`config.mk`:
```
export PLATFORM = asap7
export DESIGN_NAME = stopwatch_ctrl_flat
export DESIGN_NICKNAME = d
export VERILOG_FILES = /design/src/rtl/stopwatch_ctrl_if.sv /design/src/rtl/stopwatch_ctrl.sv /design/src/flat_wrapper.sv
export SDC_FILE = /design/constraint.sdc
export NUM_CORES = 1
export LEC_CHECK = 0
export BUFFER_PORTS_ARGS = -buffer_cell BUFx2_ASAP7_75t_R
export CAP_MARGIN = 30
export CORE_ASPECT_RATIO = 1.1
export CORE_MARGIN = 1
export CORE_UTILIZATION = 52
export CORNER = TC
export DETAILED_ROUTE_END_ITERATION = 8
export PLACE_DENSITY = 0.71
export REMOVE_ABC_BUFFERS = 1
export SLEW_MARGIN = 20
export SYNTH_ARGS = -nofsm -noshare
export SYNTH_HDL_FRONTEND = slang
export SYNTH_SLANG_ARGS = --single-unit
```
`constraint.sdc`:
```
# times in ps, capacitances in fF
create_clock -name CLK -period 236 [get_ports CLK]
set_input_delay 0 -clock CLK [delete_from_list [all_inputs] [get_ports CLK]]
set_output_delay 0 -clock CLK [all_outputs]
set_load 1 [all_outputs]
```
`src/rtl/stopwatch_ctrl_if.sv`:
```
// Button-to-controller and controller-to-datapath signal bundle for the stopwatch.
// master = the control FSM, slave = debouncer/counter/display side.
interface stopwatch_ctrl_if;
  logic [2:0] BTN;
  logic       CNT_EN;
  logic       CNT_CLR;
  logic       DISP_HOLD;
  logic [1:0] STATE;

  modport master (
    input  BTN,
    output CNT_EN,
    output CNT_CLR,
    output DISP_HOLD,
    output STATE
  );

  modport slave (
    output BTN,
    input  CNT_EN,
    input  CNT_CLR,
    input  DISP_HOLD,
    input  STATE
  );
endinterface

```
`src/rtl/stopwatch_ctrl.sv`:
```
// Stopwatch control FSM: turns debounced button pulses into run/stop/lap/clear
// sequencing, and divides CLK down to the counter tick enable.
module stopwatch_ctrl #(
  parameter int DIV  = 500000,
  parameter int DIVW = 19
) (
  input  logic              CLK,
  input  logic              RST,
  stopwatch_ctrl_if.master  bus
);

  typedef enum logic [1:0] {
    ST_IDLE = 2'b00,
    ST_RUN  = 2'b01,
    ST_STOP = 2'b10,
    ST_LAP  = 2'b11
  } state_t;

  state_t            state_reg;
  state_t            state_next;
  logic              clear_next;
  logic [DIVW-1:0]   presc_reg;
  logic              cnt_en_reg;
  logic              cnt_clr_reg;
  logic              disp_hold_reg;

  logic              counting;
  logic              wrap;

  // Time advances in RUN and LAP alike; the decision uses the pre-transition state.
  assign counting = (state_reg == ST_RUN) || (state_reg == ST_LAP);
  assign wrap     = (presc_reg == DIVW'(DIV - 1));

  // Button decode: BTN[2] beats BTN[0] beats BTN[1]; losers are simply dropped.
  always_comb begin
    state_next = state_reg;
    clear_next = 1'b0;
    if (bus.BTN[2]) begin
      state_next = ST_IDLE;
      clear_next = 1'b1;
    end else if (bus.BTN[0]) begin
      case (state_reg)
        ST_IDLE: state_next = ST_RUN;
        ST_RUN:  state_next = ST_STOP;
        ST_LAP:  state_next = ST_STOP;
        ST_STOP: state_next = ST_RUN;
        default: state_next = ST_IDLE;
      endcase
    end else if (bus.BTN[1]) begin
      case (state_reg)
        ST_RUN:  state_next = ST_LAP;
        ST_LAP:  state_next = ST_RUN;
        ST_STOP: begin
          state_next = ST_IDLE;
          clear_next = 1'b1;
        end
        default: state_next = state_reg;
      endcase
    end
  end

  always_ff @(posedge CLK) begin
    if (RST) begin
      state_reg     <= ST_IDLE;
      presc_reg     <= '0;
      cnt_en_reg    <= 1'b0;
      cnt_clr_reg   <= 1'b0;
      disp_hold_reg <= 1'b0;
    end else begin
      state_reg     <= state_next;
      disp_hold_reg <= (state_next == ST_LAP);
      cnt_clr_reg   <= clear_next;
      cnt_en_reg    <= counting && wrap;

      // A clearing transition restarts the period; STOP simply holds the partial count.
      if (state_next == ST_IDLE) begin
        presc_reg <= '0;
      end else if (counting) begin
        presc_reg <= wrap ? '0 : presc_reg + DIVW'(1);
      end
    end
  end

  assign bus.STATE     = state_reg;
  assign bus.CNT_EN    = cnt_en_reg;
  assign bus.CNT_CLR   = cnt_clr_reg;
  assign bus.DISP_HOLD = disp_hold_reg;

endmodule

```
`src/flat_wrapper.sv`:
```
// flat-port wrapper written by rule: the top's interface ports become plain ports
module stopwatch_ctrl_flat 
#(
  parameter int DIV  = 500000,
  parameter int DIVW = 19
)
  (CLK, RST, bus_BTN, bus_CNT_EN, bus_CNT_CLR, bus_DISP_HOLD, bus_STATE);
  stopwatch_ctrl_if bus_i ();
  input  logic CLK;
  input  logic RST;
  input wire logic [$bits(bus_i.BTN)-1:0] bus_BTN;
  output wire logic [$bits(bus_i.CNT_EN)-1:0] bus_CNT_EN;
  output wire logic [$bits(bus_i.CNT_CLR)-1:0] bus_CNT_CLR;
  output wire logic [$bits(bus_i.DISP_HOLD)-1:0] bus_DISP_HOLD;
  output wire logic [$bits(bus_i.STATE)-1:0] bus_STATE;
  assign bus_i.BTN = bus_BTN;
  assign bus_CNT_EN = bus_i.CNT_EN;
  assign bus_CNT_CLR = bus_i.CNT_CLR;
  assign bus_DISP_HOLD = bus_i.DISP_HOLD;
  assign bus_STATE = bus_i.STATE;
  stopwatch_ctrl #(.DIV(DIV), .DIVW(DIVW)) u_core (.CLK(CLK), .RST(RST), .bus(bus_i));
endmodule
```
Yosys cells after proc, flatten, opt, wreduce, memory -nomap -nowiden
Cells that the tools add are included.
{ "classes": {"n_mux": 10, "reduce_logical": 7, "eq_ne": 5, "n_addsub": 1} }
{ "op_table": {"columns": ["operator", "n"], "rows": [
  ["adder 19 x 1 -> 19 bit, second input constant", 1],
  ["== test 19 bit, second input constant", 1],
  ["two-way mux 19 bit", 1],
  ["== test 2 bit, second input constant", 3],
  ["two-way mux 2 bit", 3],
  ["one-hot mux 2 bit (3 select lines)", 1],
  ["OR reduction 2 bit", 3],
  ["zero test 2 bit", 2],
  ["two-way mux 1 bit", 4],
  ["one-hot mux 2 bit (2 select lines)", 1],
  ["== test 2 x 1 -> 1 bit, second input constant", 1],
  ["logical AND 1 bit", 1],
  ["logical OR 1 bit", 1]
]} }
{ "word_totals": {"reg_bits": 24, "elab_cells": 28, "in_bits": 5, "output_inout_bits": 5} }

Longest topological paths before layout
Gate-level depths: netlist of the first run.
{ "logic_depth": {"word_depth": 7, "mapped_depth": 6, "depth_no_buf": 4} }

Least setup slack after synthesis of the first run
OpenSTA, ideal clock, no wires.
{ "synth_path": {"kind": "reg-to-reg", "startpoint": "reg u_core.state_reg[0], in the netlist u_core.bus.STATE[0]", "endpoint": "reg u_core.presc_reg[13]", "synth_period_minus_slack_ps": 263.7, "required_time_ps": 215.4, "setup_slack_ps": -27.7, "n_path_buf": 2, "path_stages_with_launch": 7, "arrival_ps": 243.1, "setup_ps": 20.6, "path_cell_list": "DFFHQNx1 BUFx6f OR5x1 BUFx6f OR4x1 OAI21x1 AND4x2"} }
{ "synth_via": {"elab_chain_cells": 7, "elab_cells_between_ends": 14, "cone_classes": "eq/ne (3); mux (5); reduce/logical (6)"} }
{ "synth_lines": {"columns": ["item", "line_no", "source"], "rows": [
  ["from (decl)", "stopwatch_ctrl.sv:19", "state_t state_reg;"],
  ["from (signal assigned)", "stopwatch_ctrl.sv:70", "state_reg <= state_next;"],
  ["== test 2 bit, or another cell as far along", "stopwatch_ctrl.sv:42, stopwatch_ctrl.sv:50", null],
  ["one-hot mux 2 bit (3 select lines) / OR reduction 2 bit (equally long branches)", null, null],
  ["two-way mux 2 bit / one-hot mux 2 bit (2 select lines) (equally long branches)", "stopwatch_ctrl.sv:49, stopwatch_ctrl.sv:42", null],
  ["two-way mux 2 bit", "stopwatch_ctrl.sv:41", "end else if (bus.BTN[0]) begin"],
  ["two-way mux 2 bit", "stopwatch_ctrl.sv:38", "if (bus.BTN[2]) begin"],
  ["zero test 2 bit", "stopwatch_ctrl.sv:76", "if (state_next == ST_IDLE) begin"],
  ["OR reduction 2 bit (no source line)", null, null],
  ["to (signal assigned)", "stopwatch_ctrl.sv:79", "presc_reg <= wrap ? '0 : presc_reg + DIVW'(1);"],
  ["to (decl)", "stopwatch_ctrl.sv:22", "logic [DIVW-1:0] presc_reg;"]
]} }
Parallel ways exist; a longest one is shown, timed or not.
A chain may end at the register's enable or synchronous reset.

Worst setup path in the final report of the first run
{ "layout_path": {"startpoint": "reg u_core.presc_reg[3]", "endpoint": "reg u_core.presc_reg[12]"} }
{ "layout_via": {"elab_chain_cells": 2, "elab_cells_between_ends": 3, "cone_classes": "add/sub (1); eq/ne (1); mux (1)"} }
{ "layout_lines": {"columns": ["item", "line_no"], "rows": [
  ["adder 19 x 1 -> 19 bit / == test 19 bit (equally long branches)", "stopwatch_ctrl.sv:79, stopwatch_ctrl.sv:32"],
  ["two-way mux 19 bit *", "stopwatch_ctrl.sv:79"]
]} }
Mark *: on every way between the ends. The rest lies on a longest branch, timed or not.

==> results of run 1 <==
power groups by stage:
stage	logic (uW)	registers, uW	clock network (uW)
after detailed placement	12.2	126	0
final	14.5	120	51.9
after global routing	15.1	120	57.5
after CTS	14.5	120	54.0
after global placement	12.0	126	0
after floorplan	5.49	127	0
cell families after synthesis:
kind of cell,share of synthesized area
AO/OA/AOI/OAI,0.0921
XOR/XNOR,0.0605
buffers and inverters,0.0750
flip-flops,0.434
AND/OR/NAND/NOR,0.339
path summary, 6_finish.rpt:
check | startpoint | end | slack [ps] | depth (start not counted)
setup / recovery | u_core.presc_reg[3]$_SDFFE_PP0P_ | u_core.presc_reg[12]$_SDFFE_PP0P_ | -11 | 6
hold / removal | bus_BTN[2] | u_core.bus.STATE[0]$_SDFF_PP0_ | 6 | 5
setup reg to reg | u_core.presc_reg[3]$_SDFFE_PP0P_ | u_core.presc_reg[12]$_SDFFE_PP0P_ | -11 | 6
hold reg to reg | u_core.presc_reg[18]$_SDFFE_PP0P_ | u_core.presc_reg[18]$_SDFFE_PP0P_ | 68 | 2
layer usage:
layer  share of wire  up-vias
M2              0.37      609
M1                 -      514
M6                 0        0
M7                 0        -
M3              0.51       43
M5             0.053        0
M4             0.060       12
through the flow:
step	hold slack (ps)	power (uW)	cell area (sq um)	worst slack [ps]	std cells
6_report	5.55	187	21.4	-11.3	213
4_1_cts	3.36	189	21.1	-9.87	210
3_3_place_gp	24.7	138	19.7	-13.2	192
2_1_floorplan	-2.59	132	15.6	-61.9	117
3_5_place_dp	24.5	138	19.7	-17.7	192
5_1_grt	4.13	193	21.4	-19.0	213
layout make-up:
type,instances,area (sq um),share of cell area
multi-input cells,77,7.98,0.373
repair buffers,50,4.17,0.195
inverters,16,0.700,0.0328
clock buffers,3,0.219,0.0102
flip-flops and latches,24,7.00,0.328
clock inverters,1,0.0729,0.00341
well taps,42,1.22,0.0573
critical path, delay by kind of cell (launching register included):
family | cells | cell delay (ps)
simple gates | 3 | 117
flops | 1 | 61
buf+inv | 2 | 50
xor+xnor | 1 | 11
layout by cell type (no fill, tap or decap):
master                 n
INVx3_ASAP7_75t_R      1
OR4x2_ASAP7_75t_R      2
BUFx6f_ASAP7_75t_R     1
OAI21x1_ASAP7_75t_R    8
XNOR2x2_ASAP7_75t_R    2
OA211x2_ASAP7_75t_R    2
OR4x1_ASAP7_75t_R      6
OA21x2_ASAP7_75t_R     2
AND4x1_ASAP7_75t_R     6
OR5x1_ASAP7_75t_R      3
BUFx3_ASAP7_75t_R     31
XNOR2x1_ASAP7_75t_R    1
AND3x1_ASAP7_75t_R     9
INVx1_ASAP7_75t_R     16
AOI21x1_ASAP7_75t_R    1
DFFHQNx1_ASAP7_75t_R  24
NOR2x1_ASAP7_75t_R     1
AND4x2_ASAP7_75t_R     1
OR3x2_ASAP7_75t_R      1
XOR2x2_ASAP7_75t_R     3
OR2x2_ASAP7_75t_R      8
AND2x2_ASAP7_75t_R     3
NOR3x1_ASAP7_75t_R     1
OR3x1_ASAP7_75t_R      9
BUFx2_ASAP7_75t_R     21
NAND2x1_ASAP7_75t_R    8
what timing repair did:
action,in CTS,in global routing
endpoints found under the setup margin,13,15
hold buffers,9,0
resized for setup,2,1
hold endpoints to repair,5,0
setup buffers,5,3
pin swaps,14,4
==> impl_results.md, run 1 <==
- Synth unique cells: 22
- Crit path DAT: 292 ps
- Drt total wl: 265 um
- Violated checks: setup timing
- Starting DRC count in detailed routing: 16
- Final core occ: 0.719
- Number of hold violations in the final report: 0
- Number of rows created at floorplan: 21
- Warnings, synthesis: 1
- First-pass GRT wire length: 473 um
- Worst path setup slack after routing: -11.3 ps
- Power spent charging and discharging nets: 43.8 uW
- Post-Syn Area: 16.1 sq um
- Switching Fraction: 0.235
- Inserted Clock Buffers: 3
- I/O Buffers: 9
- Largest net degree at the start of global routing: 15
- Period minus WS final: 247 ps
- Internal power consumption: 143 uW
- DR WL M4: 16 um
- Ys async rst share: 0
- Die outline area: 57.3 sq um
- DRC violations left: 0
- Master cell of the clock root buffer: BUFx2_ASAP7_75t_R
- Most used flip-flop cell after synthesis: DFFHQNx1_ASAP7_75t_R
- Post-layout nets: 177
- Post-route fraction of the period consumed by the critical path: 1.05
- Number of antenna-violating nets in the routed design: 0
- Area fraction of the dominant cell type after synthesis: 0.434
- Part of the power in registers: 0.644
- Pwr/cell area: 8740 mW/mm^2
- Share of power burned in the clock network: 0.278
- Number of sinks on the clock net: 24
- Max cap viols: 0
- Fraction of final layout cells sized beyond drive strength 1: 0.456
- Setup Total Neg Slack: -59.5 ps
- Final HPWL DP: 189 um
- Worst relative slew slack: 0.866
- Clock network latency to the later pin of the worst-skew pair: 51 ps
- Number of primary I/O pins: 10
- Share of the yosys chip area belonging to registers: 0.434
- Top cell type by total area after synthesis: DFFHQNx1_ASAP7_75t_R
- Flip-flop count of the largest register, all copies and words added: 19
- Global-route M3 utilization: 0.132
- Cell breakdown of the critical path: OR5x1, BUFx3, OR4x1, BUFx3, XNOR2x1, AND2x2
- Width of the chip: 7.31 um
- Wire length on M2: 99 um
- Length of the first detailed-routing pass in iterations: 4
- Filler cell count in the final layout: 140
- Layout overhead on the synthesized area: 32.3%
- Final slew viol count: 0
- Slowest cell on the critical path: DFFHQNx1_ASAP7_75t_R
- Placeable core region: 29.7 sq um
- Layer with the highest usage after global routing: M2
- Dominant cell type by count on the critical path: BUFx3_ASAP7_75t_R
- WL per Instance: 1.24 um
- Post-synthesis cell count: 122
- Required time at the endpoint of the critical path: 281 ps
- Top cells by area, synth: DFFHQNx1_ASAP7_75t_R, OAI21x1_ASAP7_75t_R, OR3x1_ASAP7_75t_R, OR4x1_ASAP7_75t_R, AND3x1_ASAP7_75t_R
- Total of flip-flops plus latches after synthesis: 24
- Global-route track usage on M2: 0.137
- Number of vias after detailed routing: 1,178
- DR vias/cell: 5.53
- Least-Margin Pin Slew: 42.9 ps
- Reg clk slew, reported paths: 43 ps
- Gr usage total: 0.0660
- Element type at the critical path start: register
- Most common cell in the synthesized netlist: DFFHQNx1_ASAP7_75t_R
- Run status: complete, but fails checks
- Number of failing setup endpoints in the final timing report: 12
- Post-Route Skew: 6.12 ps
- Via count of the first global-routing pass: 1,180
- Initial Utilization: 0.543
- Combinational power share: 0.078
- Worst ir drop on vdd: 4340 uV
- Worst setup path class: reg -> reg
- Global placer's final weighted congestion: 0.517
- H-tree levels: 1
- Critical Path Sink Type: register
- Clock Tree Buf Depth: 2
- Mean instance size in the synthesized netlist: 0.132 sq um
- RSZ-0062 raised after global routing: yes
- M4 global-route usage: 0.0181
- Detail Route M3 WL: 134 um
- Leakage power: 0.0224 uW
- Clock tree from TritonCTS: done
- Worst min-delay path category: in -> reg
- Fmax: 4040 MHz
- Biggest cell delay along the critical path: 61 ps
- Die outline height: 7.84 um
- Synth cell count leaders: DFFHQNx1_ASAP7_75t_R, INVx1_ASAP7_75t_R, OR3x1_ASAP7_75t_R
- Maximum fanout count along the critical path: 3
- Number of antenna repair diodes: 0
- Remaining Overflow, GRT: 0
Power figures use the tool's default switching activity.
==> run 2, diff against run 1 <==
--- a/config.mk
+++ b/config.mk
@@ -14,6 +14,7 @@
 export DETAILED_ROUTE_END_ITERATION = 8
 export PLACE_DENSITY = 0.71
 export REMOVE_ABC_BUFFERS = 1
+export SETUP_SLACK_MARGIN = 50.0
 export SLEW_MARGIN = 20
 export SYNTH_ARGS = -nofsm -noshare
 export SYNTH_HDL_FRONTEND = slang
==> constraint.sdc (replaced) <==
# times in ps, capacitances in fF
create_clock -name CLK -period 236 [get_ports CLK]
set_input_delay 11.8 -clock CLK [delete_from_list [all_inputs] [get_ports CLK]]
set_output_delay 11.8 -clock CLK [all_outputs]
set_load 1 [all_outputs]
==> run 2 against run 1 <==
  * The flow still finishes with violations (setup timing)
  * Worst setup slack lost 0.97 ps
  * Global-route usage grew 0.10 points
  * Via count grew 4.2%
  * Clock power grew 2%
  * Die area is the same
  * Flip-flop and latch count is the same
  * Hold slack lost 2.0 ps
  * First-iteration DRC count grew 56%
  * Cell count grew 1.9%
  * Utilization grew 2.2 points
  * Routed wire length grew 5.7%
  * Clock-buffer cell count is the same
  * Largest power group unchanged
  * Highest routed layer unchanged
==> impl_results.md, run 2 (synthesized netlist as in run 1, its figures left out) <==
- Fraction of final layout cells sized beyond drive strength 1: 0.474
- Die outline height: 7.84 um
- R2r setup slk: -12 ps
- Internal power consumption: 145 uW
- Critical register-to-register path startpoint: u_core.presc_reg[3]$_SDFFE_PP0P_
- Number of rows created at floorplan: 21
- Number of failing setup endpoints in the final timing report: 12
- Worst min-delay path category: in -> reg
- Startpoint of the most critical hold path: bus_BTN[0]
- Width of the chip: 7.31 um
- Biggest cell delay along the critical path: 62 ps
- CP Launch Point: u_core.presc_reg[3]$_SDFFE_PP0P_
- H-tree levels: 1
- Fin area: 22.0 sq um
- Total area of sequential cells: 7.00 sq um
- Clock tree from TritonCTS: done
- Final slew viol count: 0
- Crit-path leading delay family: simple AND/OR/NAND/NOR gates
- Number of sinks on the clock net: 24
- Critical Path Sink Type: register
- Post-route fraction of the period consumed by the critical path: 1.05
- Die outline area: 57.3 sq um
- Cell breakdown of the critical path: OR5x1, BUFx3, OR4x1, BUFx3, XNOR2x1, AND2x2
- Setup Total Neg Slack: -66.4 ps
- Starting DRC count in detailed routing: 25
- Power spent charging and discharging nets: 45.4 uW
- DR vias/cell: 5.65
- Depth of the most critical reg-to-reg path: 6
- Crit path DAT: 293 ps
- Commonest cells after routing, fill and taps aside: BUFx3_ASAP7_75t_R, DFFHQNx1_ASAP7_75t_R, BUFx2_ASAP7_75t_R
- DR WL M4: 20 um
- Uppermost metal layer occupied by signal nets: M5
- Violated checks: setup timing
- Max cap viols: 0
- CP bufs+invs: 2
- Element type at the critical path start: register
- Required time at the endpoint of the critical path: 281 ps
- Dominant cell type by count on the critical path: BUFx3_ASAP7_75t_R
- Layout overhead on the synthesized area: 36.3%
- Initial Utilization: 0.543
- Leakage power: 0.0239 uW
- Number of vias after detailed routing: 1,227
- WL per Instance: 1.29 um
- Multi-input gate area: 8.02 sq um
- DRC violations left: 0
- Pwr/cell area: 8660 mW/mm^2
- Post-Place Setup Slack: -17.7 ps
- Share of power burned in the clock network: 0.277
- Period minus WS final: 248 ps
- Worst setup path class: reg -> reg
- Part of the power in registers: 0.631
- Placeable core region: 29.7 sq um
- Leading cell type in the layout, fill and taps excluded: BUFx3_ASAP7_75t_R
- Worst R2R End: u_core.presc_reg[12]$_SDFFE_PP0P_
- Switching Fraction: 0.238
- Maximum fanout count along the critical path: 3
- Remaining Overflow, GRT: 0
- Via count of the first global-routing pass: 1,165
- RSZ-0062 raised after global routing: yes
- Number of primary I/O pins: 10
- Number of hold violations in the final report: 0
- Global placer's final weighted congestion: 0.517
- Master cell of the clock root buffer: BUFx2_ASAP7_75t_R
- Worst Hold Path Cells: 4
- Clock network latency to the later pin of the worst-skew pair: 51 ps
- Number of antenna-violating nets in the routed design: 0
- End point of the worst hold path: u_core.bus.DISP_HOLD$_SDFF_PP0_
- Worst ir drop on vdd: 4260 uV
- Post-layout nets: 181
- Run status: complete, but fails checks
- Length of the first detailed-routing pass in iterations: 4
- First-pass GRT wire length: 477 um
- Reg clk slew, reported paths: 43 ps
- Filler cell count in the final layout: 128
- Drt total wl: 280 um
- Inserted Clock Buffers: 3
- Wire length on M2: 102 um
- Gr usage total: 0.0670
- Flip-flop count of the largest register, all copies and words added: 19
- Least-Margin Pin Slew: 43.4 ps
- Slowest cell on the critical path: DFFHQNx1_ASAP7_75t_R
- Detail Route M3 WL: 144 um
- Worst relative slew slack: 0.865
- Worst path setup slack after routing: -12.3 ps
- Final HPWL DP: 189 um
- I/O Buffers: 9
- Largest net degree at the start of global routing: 15
- Post-Route Skew: 5.97 ps
- Clock Tree Buf Depth: 2
- Post-placement cell area: 19.7 sq um
- Combinational power share: 0.092
- Fmax: 4030 MHz
- Number of antenna repair diodes: 0
-- run 2: cell count changes in the layout (fill, tap and decap cells not counted) --
cell                delta
BUFx3_ASAP7_75t_R      +4
BUFx2_ASAP7_75t_R      -3
BUFx6f_ASAP7_75t_R     +3
INVx1_ASAP7_75t_R      -2
INVx2_ASAP7_75t_R      +2
AND2x2_ASAP7_75t_R     -1
AND2x4_ASAP7_75t_R     +1
OR3x1_ASAP7_75t_R      +1
OR3x2_ASAP7_75t_R      -1
-- run 2: power groups by stage --
stage | clock network (uW) | logic, uW | registers, uW
3_3_place_gp | 0 | 12.0 | 126
3_5_place_dp | 0 | 12.2 | 126
2_1_floorplan | 0 | 5.49 | 127
6_report | 52.7 | 17.5 | 120
5_1_grt | 57.8 | 18.2 | 120
4_1_cts | 54.0 | 14.1 | 120
-- run 2: layout make-up --
| class | instances | area share |
|---|---|---|
| Clock buffer | 3 | 0.00994 |
| Sequential cell | 24 | 0.318 |
| Timing Repair Buffer | 54 | 0.215 |
| Tap cell | 42 | 0.0557 |
| Multi-Input combinational cell | 77 | 0.364 |
| Inverter | 16 | 0.0331 |
| Clock inverter | 1 | 0.00331 |
-- run 2: worst min-delay path, delay by kind of cell --
family                 cells  cell delay [ps]
and+or+nand+nor            1               21
buffers and inverters      3               41
-- run 2: what timing repair did --
action	4_1_cts	5_1_grt
setup buffers	5	8
endpoints found under the hold margin	5	1
pin swaps	17	14
gates resized for setup	2	8
setup endpoints to repair	20	22
hold buffers	7	1
-- run 2: worst max path at each step --
stage | endpoint | slack (ps) | cells past startpoint
after floorplan | u_core.presc_reg[14]$_SDFFE_PP0P_ | -62 | 4
after global placement | u_core.presc_reg[14]$_SDFFE_PP0P_ | -13 | 4
after detailed placement | u_core.presc_reg[18]$_SDFFE_PP0P_ | -18 | 4
after CTS | u_core.presc_reg[5]$_SDFFE_PP0P_ | -10 | 5
after global routing | u_core.presc_reg[12]$_SDFFE_PP0P_ | -20 | 6
final | u_core.presc_reg[12]$_SDFFE_PP0P_ | -12 | 6
-- run 2: routing by layer --
| layer | global-route usage | vias to the layer above |
|---|---|---|
| M4 | 0.0173 | 14 |
| M3 | 0.136 | 59 |
| M2 | 0.140 | 631 |
| M7 | 0 | - |
| M5 | 0.0358 | 0 |
| M1 | - | 523 |
| M6 | 0 | 0 |
-- run 2: per-stage QoR --
step | std cells | hold slack (ps) | util | power (uW)
after global placement | 192 | 36.5 | 0.662 | 138
after CTS | 208 | 1.95 | 0.705 | 188
after global routing | 217 | 1.58 | 0.741 | 196
after detailed placement | 192 | 36.3 | 0.662 | 138
after floorplan | 117 | 9.21 | - | 132
final | 217 | 3.59 | 0.741 | 190
==> run 3, diff against run 2 <==
--- a/config.mk
+++ b/config.mk
@@ -9,10 +9,10 @@
 export CAP_MARGIN = 30
 export CORE_ASPECT_RATIO = 1.1
 export CORE_MARGIN = 1
-export CORE_UTILIZATION = 52
+export CORE_UTILIZATION = 53
 export CORNER = TC
 export DETAILED_ROUTE_END_ITERATION = 8
-export PLACE_DENSITY = 0.71
+export PLACE_DENSITY = 0.7
 export REMOVE_ABC_BUFFERS = 1
 export SETUP_SLACK_MARGIN = 50.0
 export SLEW_MARGIN = 20
==> constraint.sdc (replaced) <==
# times in ps, capacitances in fF
create_clock -name CLK -period 310 [get_ports CLK]
set_input_delay 15.5 -clock CLK [delete_from_list [all_inputs] [get_ports CLK]]
set_output_delay 15.5 -clock CLK [all_outputs]
set_load 1 [all_outputs]
==> run 3 against run 2 <==
  * The flow now finishes without violations
  * Final area is 13% lower
  * Non-clock buffer count is 31 lower
  * Global-route usage is 0.66 points lower
  * Critical path depth is 1 lower
  * Total power is 28% lower
  * Clock power is 31% lower
  * Combinational power is 47% lower
  * Sequential share of layout area is 4.8 points higher
  * Routed wire length is 13% lower
  * Highest routed layer unchanged
==> impl_results.md, run 3 (synthesized netlist as in run 1, its figures left out) <==
- Wire length on M2: 100 um
- Setup Total Neg Slack: 0 ps
- Number of sinks on the clock net: 24
- Starting DRC count in detailed routing: 29
- DR vias/cell: 5.76
- Largest net degree at the start of global routing: 20
- Inserted Clock Buffers: 3
- Length of the first detailed-routing pass in iterations: 2
- Clock Tree Buf Depth: 2
- Pwr/cell area: 7170 mW/mm^2
- Depth of the most critical reg-to-reg path: 5
- Master cell of the clock root buffer: BUFx2_ASAP7_75t_R
- Clock network latency to the later pin of the worst-skew pair: 48 ps
- Least-Margin Pin Slew: 70.4 ps
- Number of rows created at floorplan: 21
- Number of antenna repair diodes: 0
- Hold slack: 7.15 ps
- Post-layout nets: 150
- Post-route fraction of the period consumed by the critical path: 0.824
- RSZ-0062 raised after global routing: yes
- Crit path DAT: 295 ps
- Global placer's final weighted congestion: 0.502
- Worst min-delay path category: in -> reg
- I/O Buffers: 9
- Remaining Overflow, GRT: 0
- Fmax: 3920 MHz
- Commonest cells after routing, fill and taps aside: DFFHQNx1_ASAP7_75t_R, INVx1_ASAP7_75t_R, BUFx2_ASAP7_75t_R
- Fraction of final layout cells sized beyond drive strength 1: 0.350
- Number of failing setup endpoints in the final timing report: 0
- Maximum fanout count along the critical path: 9
- R2r setup slk: 55 ps
- WL per Instance: 1.32 um
- Startpoint of the most critical hold path: RST
- Placeable core region: 29.4 sq um
- Worst path setup slack after routing: 54.6 ps
- Worst relative slew slack: 0.780
- Period minus WS final: 255 ps
- Via count of the first global-routing pass: 1,074
- End point of the worst hold path: u_core.bus.STATE[0]$_SDFF_PP0_
- Number of primary I/O pins: 10
- First-pass GRT wire length: 442 um
- Drt total wl: 244 um
- Worst Hold Path Cells: 4
- Layout overhead on the synthesized area: 18.4%
- Final slew viol count: 0
- Required time at the endpoint of the critical path: 349 ps
- Gr usage total: 0.0605
- Uppermost metal layer occupied by signal nets: M5
- CP Launch Point: u_core.presc_reg[2]$_SDFFE_PP0P_
- Number of hold violations in the final report: 0
- Clock tree from TritonCTS: done
- Flip-flop count of the largest register, all copies and words added: 19
- Die outline height: 7.79 um
- Run status: finished clean
- DR WL M4: 12 um
- Number of vias after detailed routing: 1,065
- Width of the chip: 7.26 um
- Element type at the critical path start: register
- DRC violations left: 0
- Post-Place Setup Slack: 42.0 ps
- Worst setup path class: reg -> reg
- Leakage power: 0.0176 uW
- Detail Route M3 WL: 123 um
- Number of antenna-violating nets in the routed design: 0
- Max cap viols: 0
- Worst ir drop on vdd: 3920 uV
- Final HPWL DP: 172 um
- Critical Path Sink Type: register
- Worst R2R End: u_core.presc_reg[17]$_SDFFE_PP0P_
- Leading cell type in the layout, fill and taps excluded: DFFHQNx1_ASAP7_75t_R
- Die outline area: 56.5 sq um
- Initial Utilization: 0.549
- H-tree levels: 1
- Post-Route Skew: 3.96 ps
- Critical register-to-register path startpoint: u_core.presc_reg[2]$_SDFFE_PP0P_
- Reg clk slew, reported paths: 38 ps
==> run 3: critical path, cell delays in order (launching register included) <==
cell and delay [ps]:
DFFHQNx1_ASAP7_75t_R 63, OR5x1_ASAP7_75t_R 63, BUFx6f_ASAP7_75t_R 29, OR3x1_ASAP7_75t_R 42
OAI21x1_ASAP7_75t_R 17, AND4x1_ASAP7_75t_R 31
==> run 3: layout make-up <==
cell class,instances,area (sq um)
Clock buffer,3,0.219
Fill cell,160,10.3
Inverter,16,0.700
Multi-Input combinational cell,77,8.09
Sequential cell,24,7.00
Tap cell,42,1.22
Timing Repair Buffer,23,1.88
==> run 3: through the flow <==
stage	total power, uW	cells	instance area [sq um]	utilization
6_report	137	185	19.1	0.650
3_3_place_gp	104	170	17.7	0.602
5_1_grt	141	185	19.1	0.650
3_5_place_dp	104	170	17.7	0.602
2_1_floorplan	101	117	15.6	-
4_1_cts	138	181	18.7	0.636
==> run 3: worst max-delay path by stage <==
stage and to:
5_1_grt u_core.presc_reg[17]$_SDFFE_PP0P_, 6_report u_core.presc_reg[17]$_SDFFE_PP0P_, 3_3_place_gp u_core.presc_reg[14]$_SDFFE_PP0P_, 3_5_place_dp u_core.presc_reg[14]$_SDFFE_PP0P_, 4_1_cts u_core.presc_reg[17]$_SDFFE_PP0P_, 2_1_floorplan u_core.presc_reg[14]$_SDFFE_PP0P_
==> run 3: timing repair <==
item,in CTS,in global routing
gates resized for setup,2,2
pin swaps,0,2
hold buffers,4,0
setup endpoints to repair,9,9
setup buffers,4,4
hold endpoints to repair,5,0
==> run 3: layer usage <==
metal  vias to the layer above  global-route usage
M1                         458                   -
M2                         563               0.135
M3                          34               0.118
M4                          10              0.0205
M5                           0              0.0228
M6                           0                   0
M7                           -                   0
==> run 3: report_power, final <==
part	switching [uW]	total [uW]	internal (uW)
clock	25.9	36.1	10.2
sequential	0.313	91.7	91.3
combinational	4.81	9.35	4.53
